**src/rtl/riscv_mem_pkg.sv**
```systemverilog
// Shared definitions for the data-memory stage: LSU state encoding and
// word-alignment helpers.
package riscv_mem_pkg;

  typedef enum logic [1:0] {
    LSU_IDLE = 2'd0,
    LSU_REQ  = 2'd1,
    LSU_WAIT = 2'd2,
    LSU_DONE = 2'd3
  } lsu_state_t;

  localparam logic [1:0] WORD_ALIGN_MASK = 2'b11;

  // A word access is legal only when the byte-offset bits are clear.
  function automatic logic is_word_aligned(input logic [31:0] addr);
    return (addr[1:0] & WORD_ALIGN_MASK) == 2'b00;
  endfunction

endpackage

```
**src/rtl/lsu_timeout_ctr.sv**
```systemverilog
// Progress watchdog for the LSU: counts cycles spent waiting on the bus and
// flags the last allowed cycle so the FSM can give up on the access.
module lsu_timeout_ctr #(
  parameter int TIMEOUT_CYCLES = 64,
  parameter int CNT_W          = 7
) (
  input  logic clk,
  input  logic reset,
  input  logic clear,
  input  logic enable,
  output logic expired
);

  localparam logic [CNT_W-1:0] LAST_COUNT = CNT_W'(TIMEOUT_CYCLES - 1);

  logic [CNT_W-1:0] count_reg;

  // Expired is raised during the final permitted cycle, not after it.
  assign expired = enable && (count_reg == LAST_COUNT);

  // Count up while enabled; saturate at the last value so it never wraps.
  always_ff @(posedge clk) begin
    if (!reset || clear) begin
      count_reg <= '0;
    end else if (enable && !expired) begin
      count_reg <= count_reg + 1'b1;
    end
  end

endmodule

```
**src/rtl/mem_stage_lsu.sv**
```systemverilog
// MEM-stage load/store unit: turns the EX/MEM MemRead/MemWrite controls into a
// single valid/ready word access on the data bus, stalls the pipeline until
// it completes, and reports load data plus a fault flag to MEM/WB.
module mem_stage_lsu
  import riscv_mem_pkg::*;
#(
  parameter int TIMEOUT_CYCLES = 64,
  parameter int CNT_W          = 7
) (
  input  logic        clk,
  input  logic        reset,
  input  logic [31:0] Mem_In_Aluresult,
  input  logic [31:0] Mem_In_ReadData2,
  input  logic        Mem_In_MemRead,
  input  logic        Mem_In_MemWrite,
  output logic        Mem_Stall,
  output logic [31:0] Mem_Out_LoadData,
  output logic        Mem_Out_Done,
  output logic        Mem_Out_Fault,
  output logic        dmem_req_valid,
  input  logic        dmem_req_ready,
  output logic        dmem_req_we,
  output logic [31:0] dmem_req_addr,
  output logic [31:0] dmem_req_wdata,
  input  logic        dmem_resp_valid,
  input  logic [31:0] dmem_resp_rdata
);

  lsu_state_t state_reg;
  lsu_state_t state_next;

  logic access;
  logic legal;
  logic accept;
  logic resp_take;
  logic timed_out;
  logic ctr_enable;
  logic ctr_clear;

  assign access     = Mem_In_MemRead | Mem_In_MemWrite;
  assign legal      = (Mem_In_MemRead ^ Mem_In_MemWrite) && is_word_aligned(Mem_In_Aluresult);
  assign accept     = (state_reg == LSU_REQ) && dmem_req_valid && dmem_req_ready;
  assign resp_take  = (state_reg == LSU_WAIT) && dmem_resp_valid;
  assign ctr_enable = (state_reg == LSU_REQ) || (state_reg == LSU_WAIT);
  // Any progress restarts the watchdog, so WAIT gets its own full budget.
  assign ctr_clear  = !ctr_enable || accept || resp_take;

  // The pipeline is frozen for every cycle of an access except DONE.
  assign Mem_Stall = ((state_reg == LSU_IDLE) && access) ||
                     (state_reg == LSU_REQ) || (state_reg == LSU_WAIT);

  lsu_timeout_ctr #(
    .TIMEOUT_CYCLES(TIMEOUT_CYCLES),
    .CNT_W         (CNT_W)
  ) u_timeout (
    .clk    (clk),
    .reset  (reset),
    .clear  (ctr_clear),
    .enable (ctr_enable),
    .expired(timed_out)
  );

  // Next-state selection; acceptance/response take priority over timeout.
  always_comb begin
    state_next = state_reg;
    case (state_reg)
      LSU_IDLE: if (access) state_next = legal ? LSU_REQ : LSU_DONE;
      LSU_REQ: begin
        if (accept)         state_next = dmem_req_we ? LSU_DONE : LSU_WAIT;
        else if (timed_out) state_next = LSU_DONE;
      end
      LSU_WAIT: if (resp_take || timed_out) state_next = LSU_DONE;
      LSU_DONE: state_next = LSU_IDLE;
      default:  state_next = LSU_IDLE;
    endcase
  end

  // State, bus request payload and MEM/WB results; results move only when DONE is entered.
  always_ff @(posedge clk) begin
    if (!reset) begin
      state_reg        <= LSU_IDLE;
      dmem_req_valid   <= 1'b0;
      dmem_req_we      <= 1'b0;
      dmem_req_addr    <= '0;
      dmem_req_wdata   <= '0;
      Mem_Out_LoadData <= '0;
      Mem_Out_Done     <= 1'b0;
      Mem_Out_Fault    <= 1'b0;
    end else begin
      state_reg    <= state_next;
      Mem_Out_Done <= (state_next == LSU_DONE);
      case (state_reg)
        LSU_IDLE: begin
          if (access && legal) begin
            dmem_req_valid <= 1'b1;
            dmem_req_we    <= Mem_In_MemWrite;
            dmem_req_addr  <= Mem_In_Aluresult;
            dmem_req_wdata <= Mem_In_ReadData2;
          end else if (access) begin
            Mem_Out_Fault    <= 1'b1;
            Mem_Out_LoadData <= '0;
          end
        end
        LSU_REQ: begin
          if (accept) begin
            dmem_req_valid <= 1'b0;
            if (dmem_req_we) begin
              Mem_Out_Fault    <= 1'b0;
              Mem_Out_LoadData <= '0;
            end
          end else if (timed_out) begin
            dmem_req_valid   <= 1'b0;
            Mem_Out_Fault    <= 1'b1;
            Mem_Out_LoadData <= '0;
          end
        end
        LSU_WAIT: begin
          if (resp_take) begin
            Mem_Out_LoadData <= dmem_resp_rdata;
            Mem_Out_Fault    <= 1'b0;
          end else if (timed_out) begin
            Mem_Out_LoadData <= '0;
            Mem_Out_Fault    <= 1'b1;
          end
        end
        default: ;
      endcase
    end
  end

endmodule
```
**config.mk**
```make
export PLATFORM = asap7
export DESIGN_NAME = mem_stage_lsu
export DESIGN_NICKNAME = d
export VERILOG_FILES = /design/src/rtl/riscv_mem_pkg.sv /design/src/rtl/lsu_timeout_ctr.sv /design/src/rtl/mem_stage_lsu.sv
export SDC_FILE = /design/constraint.sdc
export NUM_CORES = 1
export LEC_CHECK = 0
export BUFFER_PORTS_ARGS = -buffer_cell BUFx2_ASAP7_75t_R
export CAP_MARGIN = 10
export CORE_MARGIN = 1
export CORE_UTILIZATION = 50
export CORNER = WC
export DETAILED_ROUTE_END_ITERATION = 10
export PLACE_DENSITY = 0.83
export SLEW_MARGIN = 0
export SYNTH_ARGS = -nofsm -noshare
export SYNTH_HDL_FRONTEND = slang
export SYNTH_SLANG_ARGS = --single-unit
```
**constraint.sdc**
```tcl
# times in ps, capacitances in fF
create_clock -name clk -period 640 [get_ports clk]
set_input_delay 64 -clock clk [delete_from_list [all_inputs] [get_ports clk]]
set_output_delay 64 -clock clk [all_outputs]
set_load 1 [all_outputs]
```
---- Word level (Yosys, flattened, before mapping) ----
Cells that the tools add are included.
cells by class
  add/sub/neg operators ................... 1
  eq/ne operators ......................... 10
  mux-type cells .......................... 25
  bitwise logic cells ..................... 2
  reductions and logical operators ........ 25
operator list
  kind                                                    number
  2-to-1 mux 32 bit                                       6
  case mux 32 bit (3 select lines)                        1
  2-to-1 mux 1 bit                                        10
  2-to-1 mux 2 bit                                        5
  logical AND 1 bit                                       8
  case mux 2 bit (4 select lines)                         1
  adder 7 x 1 -> 7 bit (second input constant)            1
  equality test 7 x 6 -> 1 bit (second input constant)    1
  logical OR 1 bit                                        7
  equality test 2 bit (second input constant)             3
  inequality test 3 bit (second input constant)           2
  logical NOT 2 bit                                       2
  inequality test 2 bit (second input constant)           2
  AND reduction 4 bit                                     1
  logical NOT 1 bit                                       3
  case mux 1 bit (3 select lines)                         1
  AND reduction 3 bit                                     1
  nonzero test 3 bit                                      1
  equality test 2 x 1 -> 1 bit (second input constant)    1
  inequality test 2 x 1 -> 1 bit (second input constant)  1
  case mux 1 bit (2 select lines)                         1
  AND reduction 2 bit                                     1
  nonzero test 2 bit                                      1
  OR 1 bit                                                1
  XOR 1 bit                                               1
storage, ports and cells
  bits in registers ....................... 109
  bits of input ports ..................... 102
  output and inout port bits .............. 101
  logic and storage cells ................. 72

---- Longest topological paths before layout ----
Gate-level depths: netlist (run 1).
  depth after elaboration ................. 7
  gate-level depth with buffers ........... 8
  gate-level depth less buffers ........... 5

---- Modules after synthesis ----
Synthesis (run 1) repeated with hierarchy kept, for this count alone.
unflattened totals
  cells, all modules ...................... 615
  area, all modules ....................... 80.496 µm²
by module, submodules not included
  module           times used  cells each  area an instance (µm²)
  mem_stage_lsu    1           570         74.650
  lsu_timeout_ctr  1           45          5.847

---- Least setup slack after synthesis (run 1) ----
OpenSTA, ideal clock, no wires.
  path kind ............................... reg2reg
  from .................................... register u_timeout.count_reg[0]
  to ...................................... register Mem_Out_LoadData[0]
  library setup time ...................... 8.2 ps
  data arrival time ....................... 457.6 ps
  data required time ...................... 631.8 ps
  path slack .............................. 174.1 ps
  stages on the path, launching flop included .. 8
  buffers on the path ..................... 2
  cells stage by stage .................... DFFHQNx1 -> OR4x2 -> OR4x1 -> OR2x2 -> AO21x2 -> BUFx6f -> AO32x1 -> BUFx3
on the way
  cells in the longest elaborated chain, start to end .. 5
  elaborated cells on any way between the ends .. 6
  those cells by class .................... eq/ne (1); mux (4); reduce/logical (1)
RTL lines
  what                                         line                   RTL
  start, declared                              lsu_timeout_ctr.sv:16  logic [CNT_W-1:0] count_reg;
  start signal, assigned                       lsu_timeout_ctr.sv:26  count_reg <= count_reg + 1'b1;
  equality test 7 x 6 -> 1 bit *               lsu_timeout_ctr.sv:19  assign expired = enable && (count_reg == LAST_COUNT);
  logical AND 1 bit *                          lsu_timeout_ctr.sv:19
  2-to-1 mux 32 bit *                          --
  2-to-1 mux 32 bit, on equally long branches  --
  case mux 32 bit (3 select lines) *           --
  end signal, assigned                         mem_stage_lsu.sv:119   Mem_Out_LoadData <= dmem_resp_rdata;
  end, declared                                mem_stage_lsu.sv:17    output logic [31:0] Mem_Out_LoadData,
Mark *: on every way between the ends. The rest lies on a longest branch, timed or not.
A chain may end at the register's enable or synchronous reset.

---- Worst setup path after layout (run 1) ----
  from .................................... register state_reg[0]
  to ...................................... register Mem_Out_LoadData[25]
on the way
  cells in the longest elaborated chain, start to end .. 6
  elaborated cells on any way between the ends .. 17
  those cells by class .................... eq/ne (5); mux (4); reduce/logical (8)
RTL lines
  what                                                                        line                                        RTL
  start, declared                                                             mem_stage_lsu.sv:29                         lsu_state_t state_reg;
  start signal, assigned                                                      mem_stage_lsu.sv:90                         state_reg <= state_next;
  equality test 2 x 1 -> 1 bit / equality test 2 bit (equally long branches)  --
  logical OR 1 bit                                                            mem_stage_lsu.sv:44                         assign ctr_enable = (state_reg == LSU_REQ) || (state_reg == LSU_WAIT);
  logical AND 1 bit                                                           lsu_timeout_ctr.sv:19
  2-to-1 mux 32 bit                                                           --
  2-to-1 mux 32 bit, on equally long branches                                 mem_stage_lsu.sv:118, mem_stage_lsu.sv:105
  case mux 32 bit (3 select lines)                                            mem_stage_lsu.sv:92                         case (state_reg)
Several ways; a longest one is shown, not always the timed one.

==> results of run 1 <==
## what timing repair did
action | CTS | global route
hold buffers | 32 | 0
endpoints found under the hold margin | 32 | 0
setup buffers | 0 | 0
## worst max-delay path by stage
stage | slack (ps) | endpoint | cells past startpoint
after detailed placement | 164 | Mem_Out_LoadData[7] | 5
after floorplan | 174 | Mem_Out_LoadData[0] | 7
after global routing | 142 | Mem_Out_LoadData[18] | 5
final | 152 | Mem_Out_LoadData[25] | 5
after CTS | 157 | Mem_Out_LoadData[25] | 5
after global placement | 171 | Mem_Out_LoadData[14] | 5
## synthesized netlist by cell type (all sizes together)
cell / instances / area (um2)
NAND2: 5 / 0.437
AND3: 6 / 0.525
NOR3: 1 / 0.160
OR2: 66 / 5.77
AOI21: 1 / 0.117
NOR2: 5 / 0.437
OAI22: 1 / 0.146
OA211: 67 / 7.81
DFFHQN: 109 / 31.8
OA21: 4 / 0.408
OAI21: 7 / 0.816
AND5: 1 / 0.117
AND2: 6 / 0.525
AO32: 32 / 3.73
XOR2: 1 / 0.160
OR3: 2 / 0.175
OA22: 1 / 0.146
AO21: 3 / 0.277
BUF: 132 / 10.3
XNOR2: 3 / 0.481
MAJ: 1 / 0.131
AND4: 1 / 0.102
INV: 105 / 4.59
OR4: 5 / 0.569
## final cells by class
class | instances | area, um2
fill | 639 | 54.9
clock buffer | 15 | 2.49
sequential | 109 | 31.8
inverter | 105 | 4.59
timing repair buffer | 238 | 17.4
tap | 86 | 2.51
multi-input combinational | 219 | 23.1
## critical path, cell delays in order, from the launching register on
cell and delay [ps]:
DFFHQNx1 139, INVx1 53, AND5x1 52, OR4x2 78, AO21x2 88, AO32x1 69
## report_power, final
group	switching [mW]	internal, mW
clock	0.0492	0.0612
sequential	0.00337	0.170
combinational	0.0246	0.0279
total	0.0772	0.259
## stage by stage
step,utilization [%],worst slack (ps),hold WS (ps),total power [mW]
after CTS,59.9,157,14.1,0.339
after detailed placement,56.3,164,87.7,0.231
after floorplan,-,174,89.9,0.221
after global routing,59.9,142,10.9,0.346
final,59.9,152,18.6,0.337
after global placement,56.3,171,88.1,0.230
## cell families after synthesis
kind of cell,count (synthesis),synth area share [%]
XOR/XNOR,4,0.920
buffers and inverters,237,21.4
adder cells (fa/ha/maj),1,0.188
AND/OR/NAND/NOR,98,12.7
flip-flops,109,45.6
AO/OA/AOI/OAI,116,19.3
## per-layer routing
layer / share of wire [%] / global-route usage (%) / routed length, um / vias up
M7: 0 / 0 / 0 / -
M6: 0 / 0 / 0 / 0
M5: 6.0 / 4.17 / 87 / 0
M4: 13 / 4.76 / 190 / 103
M3: 44 / 16.6 / 640 / 363
M2: 37 / 19.5 / 533 / 2564
M1: - / - / - / 1968
==> impl_metrics.yaml, run 1 <==
cells_and_area:
  final_common_cell: "BUFx2"
  top_regs: "Mem_Out_LoadData: 32 flops, dmem_req_addr: 32 flops, dmem_req_wdata: 32 flops"
  diodes: 0
  layout_common_cells: "BUFx2, DFFHQNx1, INVx1"
  final_nets: 784
  area_growth_pct: 17.3
  drive_gt1_share_pct: 59.3
  final_area_um2: 81.8
  final_cell_count_no_fill: 772
floorplan:
  fp-row-count: 43
  core-area_um2: 137
  ioPinCount: 203
  die_area_um2: 191
  start_util_pct: 51.0
  die_h_um: 13.8
  die_w_um: 13.8
detailed_routing:
  viasPerCell: 6.47
  drt_first_pass_iters: 4
  route.detailed.drc: 0
  via_count: 4998
  ant_nets: 0
  wire_per_inst_um: 1.88
  drt_wl_total_um: 1450
  drtIter0Drc: 169
place:
  place_hpwl_um: 1040
  port_buffers: 202
  placedCellCount: 725
  place_area_um2: 77.0
  gp_congestion: 0.567
critical_path:
  critical_path_class: "flip-flop to flip-flop"
  cp-startpoint: "state_reg[0]"
  startpoint_type: "flip-flop"
  reg2reg_depth: 5
  arrival_ps: 580
  reg2reg_to: "Mem_Out_LoadData[25]"
  timing.rr.start: "state_reg[0]"
  reg2reg_slack_ps: 152
  cp.required_ps: 731
  timing.critical_path.to_type: "flip-flop"
  worst-path-max-fanout: 32
logic_synthesis:
  syn_area_per_cell_um2: 0.123
  synth_nets: 667
  synth_cell_type_count: 28
  ys_warn_count: 1
  ys_ff_latch: 109
  syn-instance-count: 565
  ys_seq_area_share_pct: 45.6
  synth_area_um2: 69.7
cts:
  cts.htree.levels: 3
  cts_root_buf: "BUFx4"
  cts_sinks: 109
  cts_resized: 0
  cts_tree: "done"
  cts.clk_slew.worst_paths_ps: 44
  cts_made_buffers: 9
  clock_path_buffers: 2
  insertion_delay_ps: 97
sta:
  tns_ps: 0
  post-route-period-util_pct: 76.3
  maxSlewHeadroom_pct: 8.89
  final-setup-viol-count: 0
  min_period_ps: 488
  rsz0062_at_grt: "no"
  hold_viol_final: 0
  tightest_slew_ps: 292
  fmax_ghz: 2.05
  maxSlewViolCount: 0
  fin_worst_skew_ps: 7.40
grt:
  grt.overflow.total: 0
  grt_pass1_vias: 4767
  grt_usage_pct: 9.09
  grt_start_max_net_pins: 70
  grt_first_pass_wirelength_um: 2270
pwr:
  power_density_nw_per_um2: 4120
  p_leak_nw: 1120
  ir_drop_uv: 1950
worst_hold_path:
  hold_class: "input pin to flip-flop"
  hold_end: "Mem_Out_LoadData[31]"
  hp-start: "dmem_resp_rdata[31]"
  min_path_cells: 3
run_status:
  outcome: "complete, no violations"
run:
  drv_cap: 0
No activity file was read; power rests on OpenSTA's default activity.
==> run 2, diff against run 1 <==
Settings changed: CORE_UTILIZATION 50 to 46, PLACE_DENSITY 0.83 to 0.8.
Clock period 640 ps to 440 ps, I/O delays scaled along.
==> impl_metrics.yaml, run 2 (same netlist as run 1, synthesis figures left out) <==
cts:
  cts_tree: "done"
  insertion_delay_ps: 97
  cts_sinks: 109
  clock_path_buffers: 2
  cts_setup_buffers: 0
  cts_made_buffers: 9
  cts.htree.levels: 3
  cts.clk_slew.worst_paths_ps: 46
  cts_root_buf: "BUFx4"
critical_path:
  critical_path_class: "flip-flop to flip-flop"
  timing.critical_path.to_type: "flip-flop"
  startpoint_type: "flip-flop"
  reg2reg_slack_ps: 17
  reg2reg_to: "u_timeout.count_reg[1]"
  cpMaxStageDelayCell: "DFFHQNx1"
  cp-endpoint: "u_timeout.count_reg[1]"
  cp-startpoint: "u_timeout.count_reg[3]"
  timing.rr.start: "u_timeout.count_reg[3]"
  cp_cell_sequence: "OR4x2 > OR4x1 > BUFx2 > NAND2x1 > OAI21x1 > OA211x2"
  reg2reg_depth: 6
  worst-path-max-fanout: 8
  max_stage_delay_ps: 97
  cp.required_ps: 535
  arrival_ps: 518
worst_hold_path:
  hold_class: "input pin to flip-flop"
  min_path_cells: 2
floorplan:
  ioPinCount: 203
  die_h_um: 14.3
  die_area_um2: 205
  fp-row-count: 45
  start_util_pct: 46.8
  core-area_um2: 149
  die_w_um: 14.3
pwr:
  p_leak_nw: 1150
  power_density_nw_per_um2: 5460
  ir_drop_uv: 2460
sta:
  maxSlewHeadroom_pct: 27.4
  tightest_slew_ps: 232
  maxSlewViolCount: 0
  setup_slack_ps: 16.6
  hold_viol_final: 0
  fmax_ghz: 2.36
  final-setup-viol-count: 0
  post-route-period-util_pct: 96.2
  fin_worst_skew_ps: 6.84
  min_period_ps: 423
  rsz0062_at_grt: "no"
cells_and_area:
  final_nets: 827
  final_core_util_pct: 56.8
  final_common_cell: "BUFx2"
  final_area_um2: 84.7
  final_cell_count_no_fill: 818
  layout_common_cells: "BUFx2, DFFHQNx1, INVx1"
  diodes: 0
  drive_gt1_share_pct: 61.7
  area_growth_pct: 21.4
  top_regs: "Mem_Out_LoadData: 32 flops, dmem_req_addr: 32 flops, dmem_req_wdata: 32 flops"
grt:
  grt_first_pass_wirelength_um: 2470
  grt.overflow.total: 0
  grt_usage_pct: 9.25
  grt_pass1_vias: 4905
  grt_start_max_net_pins: 71
detailed_routing:
  drt_wl_total_um: 1580
  route.detailed.drc: 0
  drt_first_pass_iters: 4
  ant_nets: 0
  wire_per_inst_um: 1.93
  via_count: 5170
  viasPerCell: 6.32
  drtIter0Drc: 131
place:
  port_buffers: 202
  gp_congestion: 0.579
  placedCellCount: 739
  place_hpwl_um: 1060
  place_area_um2: 78.0
  preCtsSetupSlack_ps: 14.7
run_status:
  outcome: "complete, no violations"
run:
  drv_cap: 0
## run 2: how the worst min path moves through the flow
stage,startpoint,end,slack [ps]
after floorplan,dmem_resp_rdata[0],Mem_Out_LoadData[0],79
after global placement,dmem_resp_rdata[24],Mem_Out_LoadData[24],81
after detailed placement,dmem_resp_rdata[12],Mem_Out_LoadData[12],81
after CTS,reset,Mem_Out_LoadData[15],15
after global routing,reset,Mem_Out_LoadData[16],13
final,reset,Mem_Out_LoadData[15],18
## run 2: layer usage
metal / wire length (um) / vias to the layer above / part of all wire, % / global-route usage (%)
M1: - / 2055 / - / -
M4: 229 / 92 / 15 / 5.39
M2: 576 / 2589 / 37 / 20.1
M5: 78 / 0 / 5.0 / 3.43
M3: 690 / 434 / 44 / 16.7
M7: 0 / - / 0 / 0
M6: 0 / 0 / 0 / 0
## run 2: per-stage QoR
step | total power, mW | hold WS [ps] | TNS, ps
floorplan | 0.322 | 79.0 | -749
global placement | 0.336 | 80.5 | 0
detailed placement | 0.337 | 80.9 | 0
CTS | 0.463 | 15.4 | 0
global route | 0.476 | 12.6 | 0
finish | 0.462 | 17.9 | 0
## run 2: what timing repair did
action,CTS,global route
hold buffers,64,0
resized for setup,0,1
hold endpoints to repair,32,0
setup endpoints to repair,0,32
## run 2: final cells by class
type | count | area, um2
fillers | 685 | 64.3
flip-flops and latches | 109 | 31.8
multi-input cells | 220 | 23.2
repair buffers | 280 | 20.6
inverters | 105 | 4.59
well taps | 90 | 2.62
clock buffers | 10 | 1.36
clock inverters | 4 | 0.569
## run 2: critical path, delay by kind of cell, from the launching register on
kind	cells	cell delay [ps]
AO/OA/AOI/OAI	2	83
buffers and inverters	1	42
flip-flops	1	97
AND/OR/NAND/NOR	3	198
## run 2: report_power, final
group | leakage, nW | switching (mW) | internal (mW) | total (mW)
combinational | 841 | 0.0392 | 0.0448 | 0.0849
clock | 30.5 | 0.0756 | 0.0511 | 0.127
sequential | 282 | 0.00364 | 0.247 | 0.251
total | 1150 | 0.118 | 0.343 | 0.462
==> run 3, diff against run 2 <==
Settings changed: CORE_UTILIZATION 46 to 45, PLACE_DENSITY 0.8 to 0.79.
==> impl_metrics.yaml, run 3 (same netlist as run 1, synthesis figures left out) <==
sta:
  maxSlewHeadroom_pct: 23.0
  maxSlewViolCount: 0
  post-route-period-util_pct: 95.9
  fin_worst_skew_ps: 6.69
  hold_viol_final: 0
  rsz0062_at_grt: "no"
  tns_ps: 0
  min_period_ps: 422
  final-setup-viol-count: 0
  fmax_ghz: 2.37
  tightest_slew_ps: 247
cts:
  insertion_delay_ps: 97
  cts_sinks: 109
  cts_made_buffers: 9
  cts_tree: "done"
  cts.clk_slew.worst_paths_ps: 46
  cts.htree.levels: 3
  clock_path_buffers: 2
  cts_root_buf: "BUFx4"
detailed_routing:
  via_count: 5189
  ant_nets: 0
  route.detailed.drc: 0
  drtIter0Drc: 135
  drt_first_pass_iters: 4
  wire_per_inst_um: 1.89
  viasPerCell: 6.34
  drt_wl_total_um: 1550
grt:
  grt.overflow.total: 0
  grt_first_pass_wirelength_um: 2410
  grt_pass1_vias: 5001
  grt_usage_pct: 8.85
  grt_start_max_net_pins: 67
cells_and_area:
  final_area_um2: 84.5
  area_growth_pct: 21.2
  layout_common_cells: "BUFx2, DFFHQNx1, INVx1"
  final_core_util_pct: 56.0
  diodes: 0
  drive_gt1_share_pct: 61.7
  nFillCells: 679
  final_common_cell: "BUFx2"
  seq_area_um2: 31.8
  multi_input_area_um2: 23.2
  final_nets: 826
  top_regs: "Mem_Out_LoadData: 32 flops, dmem_req_addr: 32 flops, dmem_req_wdata: 32 flops"
  final_cell_count_no_fill: 819
pwr:
  internal_power_mw: 0.344
  clkPwrFrac_pct: 27.5
  seq_power_share_pct: 54.2
  ir_drop_uv: 1680
  p_leak_nw: 1150
  power_frac_comb_pct: 18.3
  p_sw_share_pct: 25.4
  p_total_mw: 0.463
  power_density_nw_per_um2: 5480
  p_sw_mw: 0.118
floorplan:
  fp-row-count: 45
  die_area_um2: 209
  ioPinCount: 203
  die_w_um: 14.4
  start_util_pct: 46.2
  die_h_um: 14.4
  core-area_um2: 151
critical_path:
  critical_path_class: "flip-flop to flip-flop"
  startpoint_type: "flip-flop"
  arrival_ps: 517
  timing.critical_path.to_type: "flip-flop"
  cp.required_ps: 534
  worst-path-max-fanout: 8
  reg2reg_depth: 6
place:
  place_hpwl_um: 1030
  place_area_um2: 77.9
  gp_congestion: 0.580
  port_buffers: 202
  placedCellCount: 738
run_status:
  outcome: "complete, no violations"
worst_hold_path:
  hold_class: "input pin to flip-flop"
  min_path_cells: 3
run:
  drv_cap: 0
-- run 3: changes by cell type in the layout (fill, tap and decap cells not counted), sizes merged --
cell | previous run | this run
CKINVDC | 1 | 0
BUF | 290 | 292
-- run 3: power by group through the flow --
stage,sequential (mW),combinational (mW),clock [mW]
after floorplan,0.260,0.0612,0
after global placement,0.261,0.0746,0
after detailed placement,0.261,0.0756,0
after CTS,0.251,0.0833,0.130
after global routing,0.251,0.0892,0.137
final,0.251,0.0848,0.127
-- run 3: what timing repair did --
action | CTS | global route
setup buffers | 0 | 0
hold buffers | 64 | 0
resized for setup | 0 | 1
endpoints found under the setup margin | 0 | 26
hold endpoints to repair | 32 | 0
-- run 3: cell type report --
class / instances / share of cell area [%]
clock inverter: 3 / 0.362
tap: 90 / 3.11
multi-input combinational: 220 / 27.4
inverter: 105 / 5.44
clock buffer: 13 / 1.79
timing repair buffer: 279 / 24.3
sequential: 109 / 37.6
-- run 3: path summary, 6_finish.rpt --
kind | from | end | slack, ps
min | Mem_In_Aluresult[28] | dmem_req_addr[28] | 21
max | u_timeout.count_reg[3] | u_timeout.count_reg[2] | 18
max reg2reg | u_timeout.count_reg[3] | u_timeout.count_reg[2] | 18
min reg2reg | dmem_req_addr[1] | dmem_req_addr[1] | 88
-- run 3: critical path: stages, from the launching register on --
cell and delay (ps):
DFFHQNx1 95, OR4x2 76, OR4x1 65, BUFx2 43, NAND2x1 57, OAI21x1 25, OA211x2 57
-- run 3: layer usage --
metal  global-route usage (%)  routed length [um]  up-vias
M1                          -                   -     2055
M2                       18.8                 560     2610
M3                       16.2                 664      426
M4                       4.92                 230       94
M5                       3.87                  90        2
M6                          0                   0        2
M7                          0                   1        -
-- run 3: metrics by stage --
stage	worst slack (ps)	hold WS, ps
after floorplan	-25.0	79.0
after global placement	22.3	80.7
after detailed placement	15.2	80.9
after CTS	5.78	17.4
after global routing	7.10	12.6
final	17.9	21.4
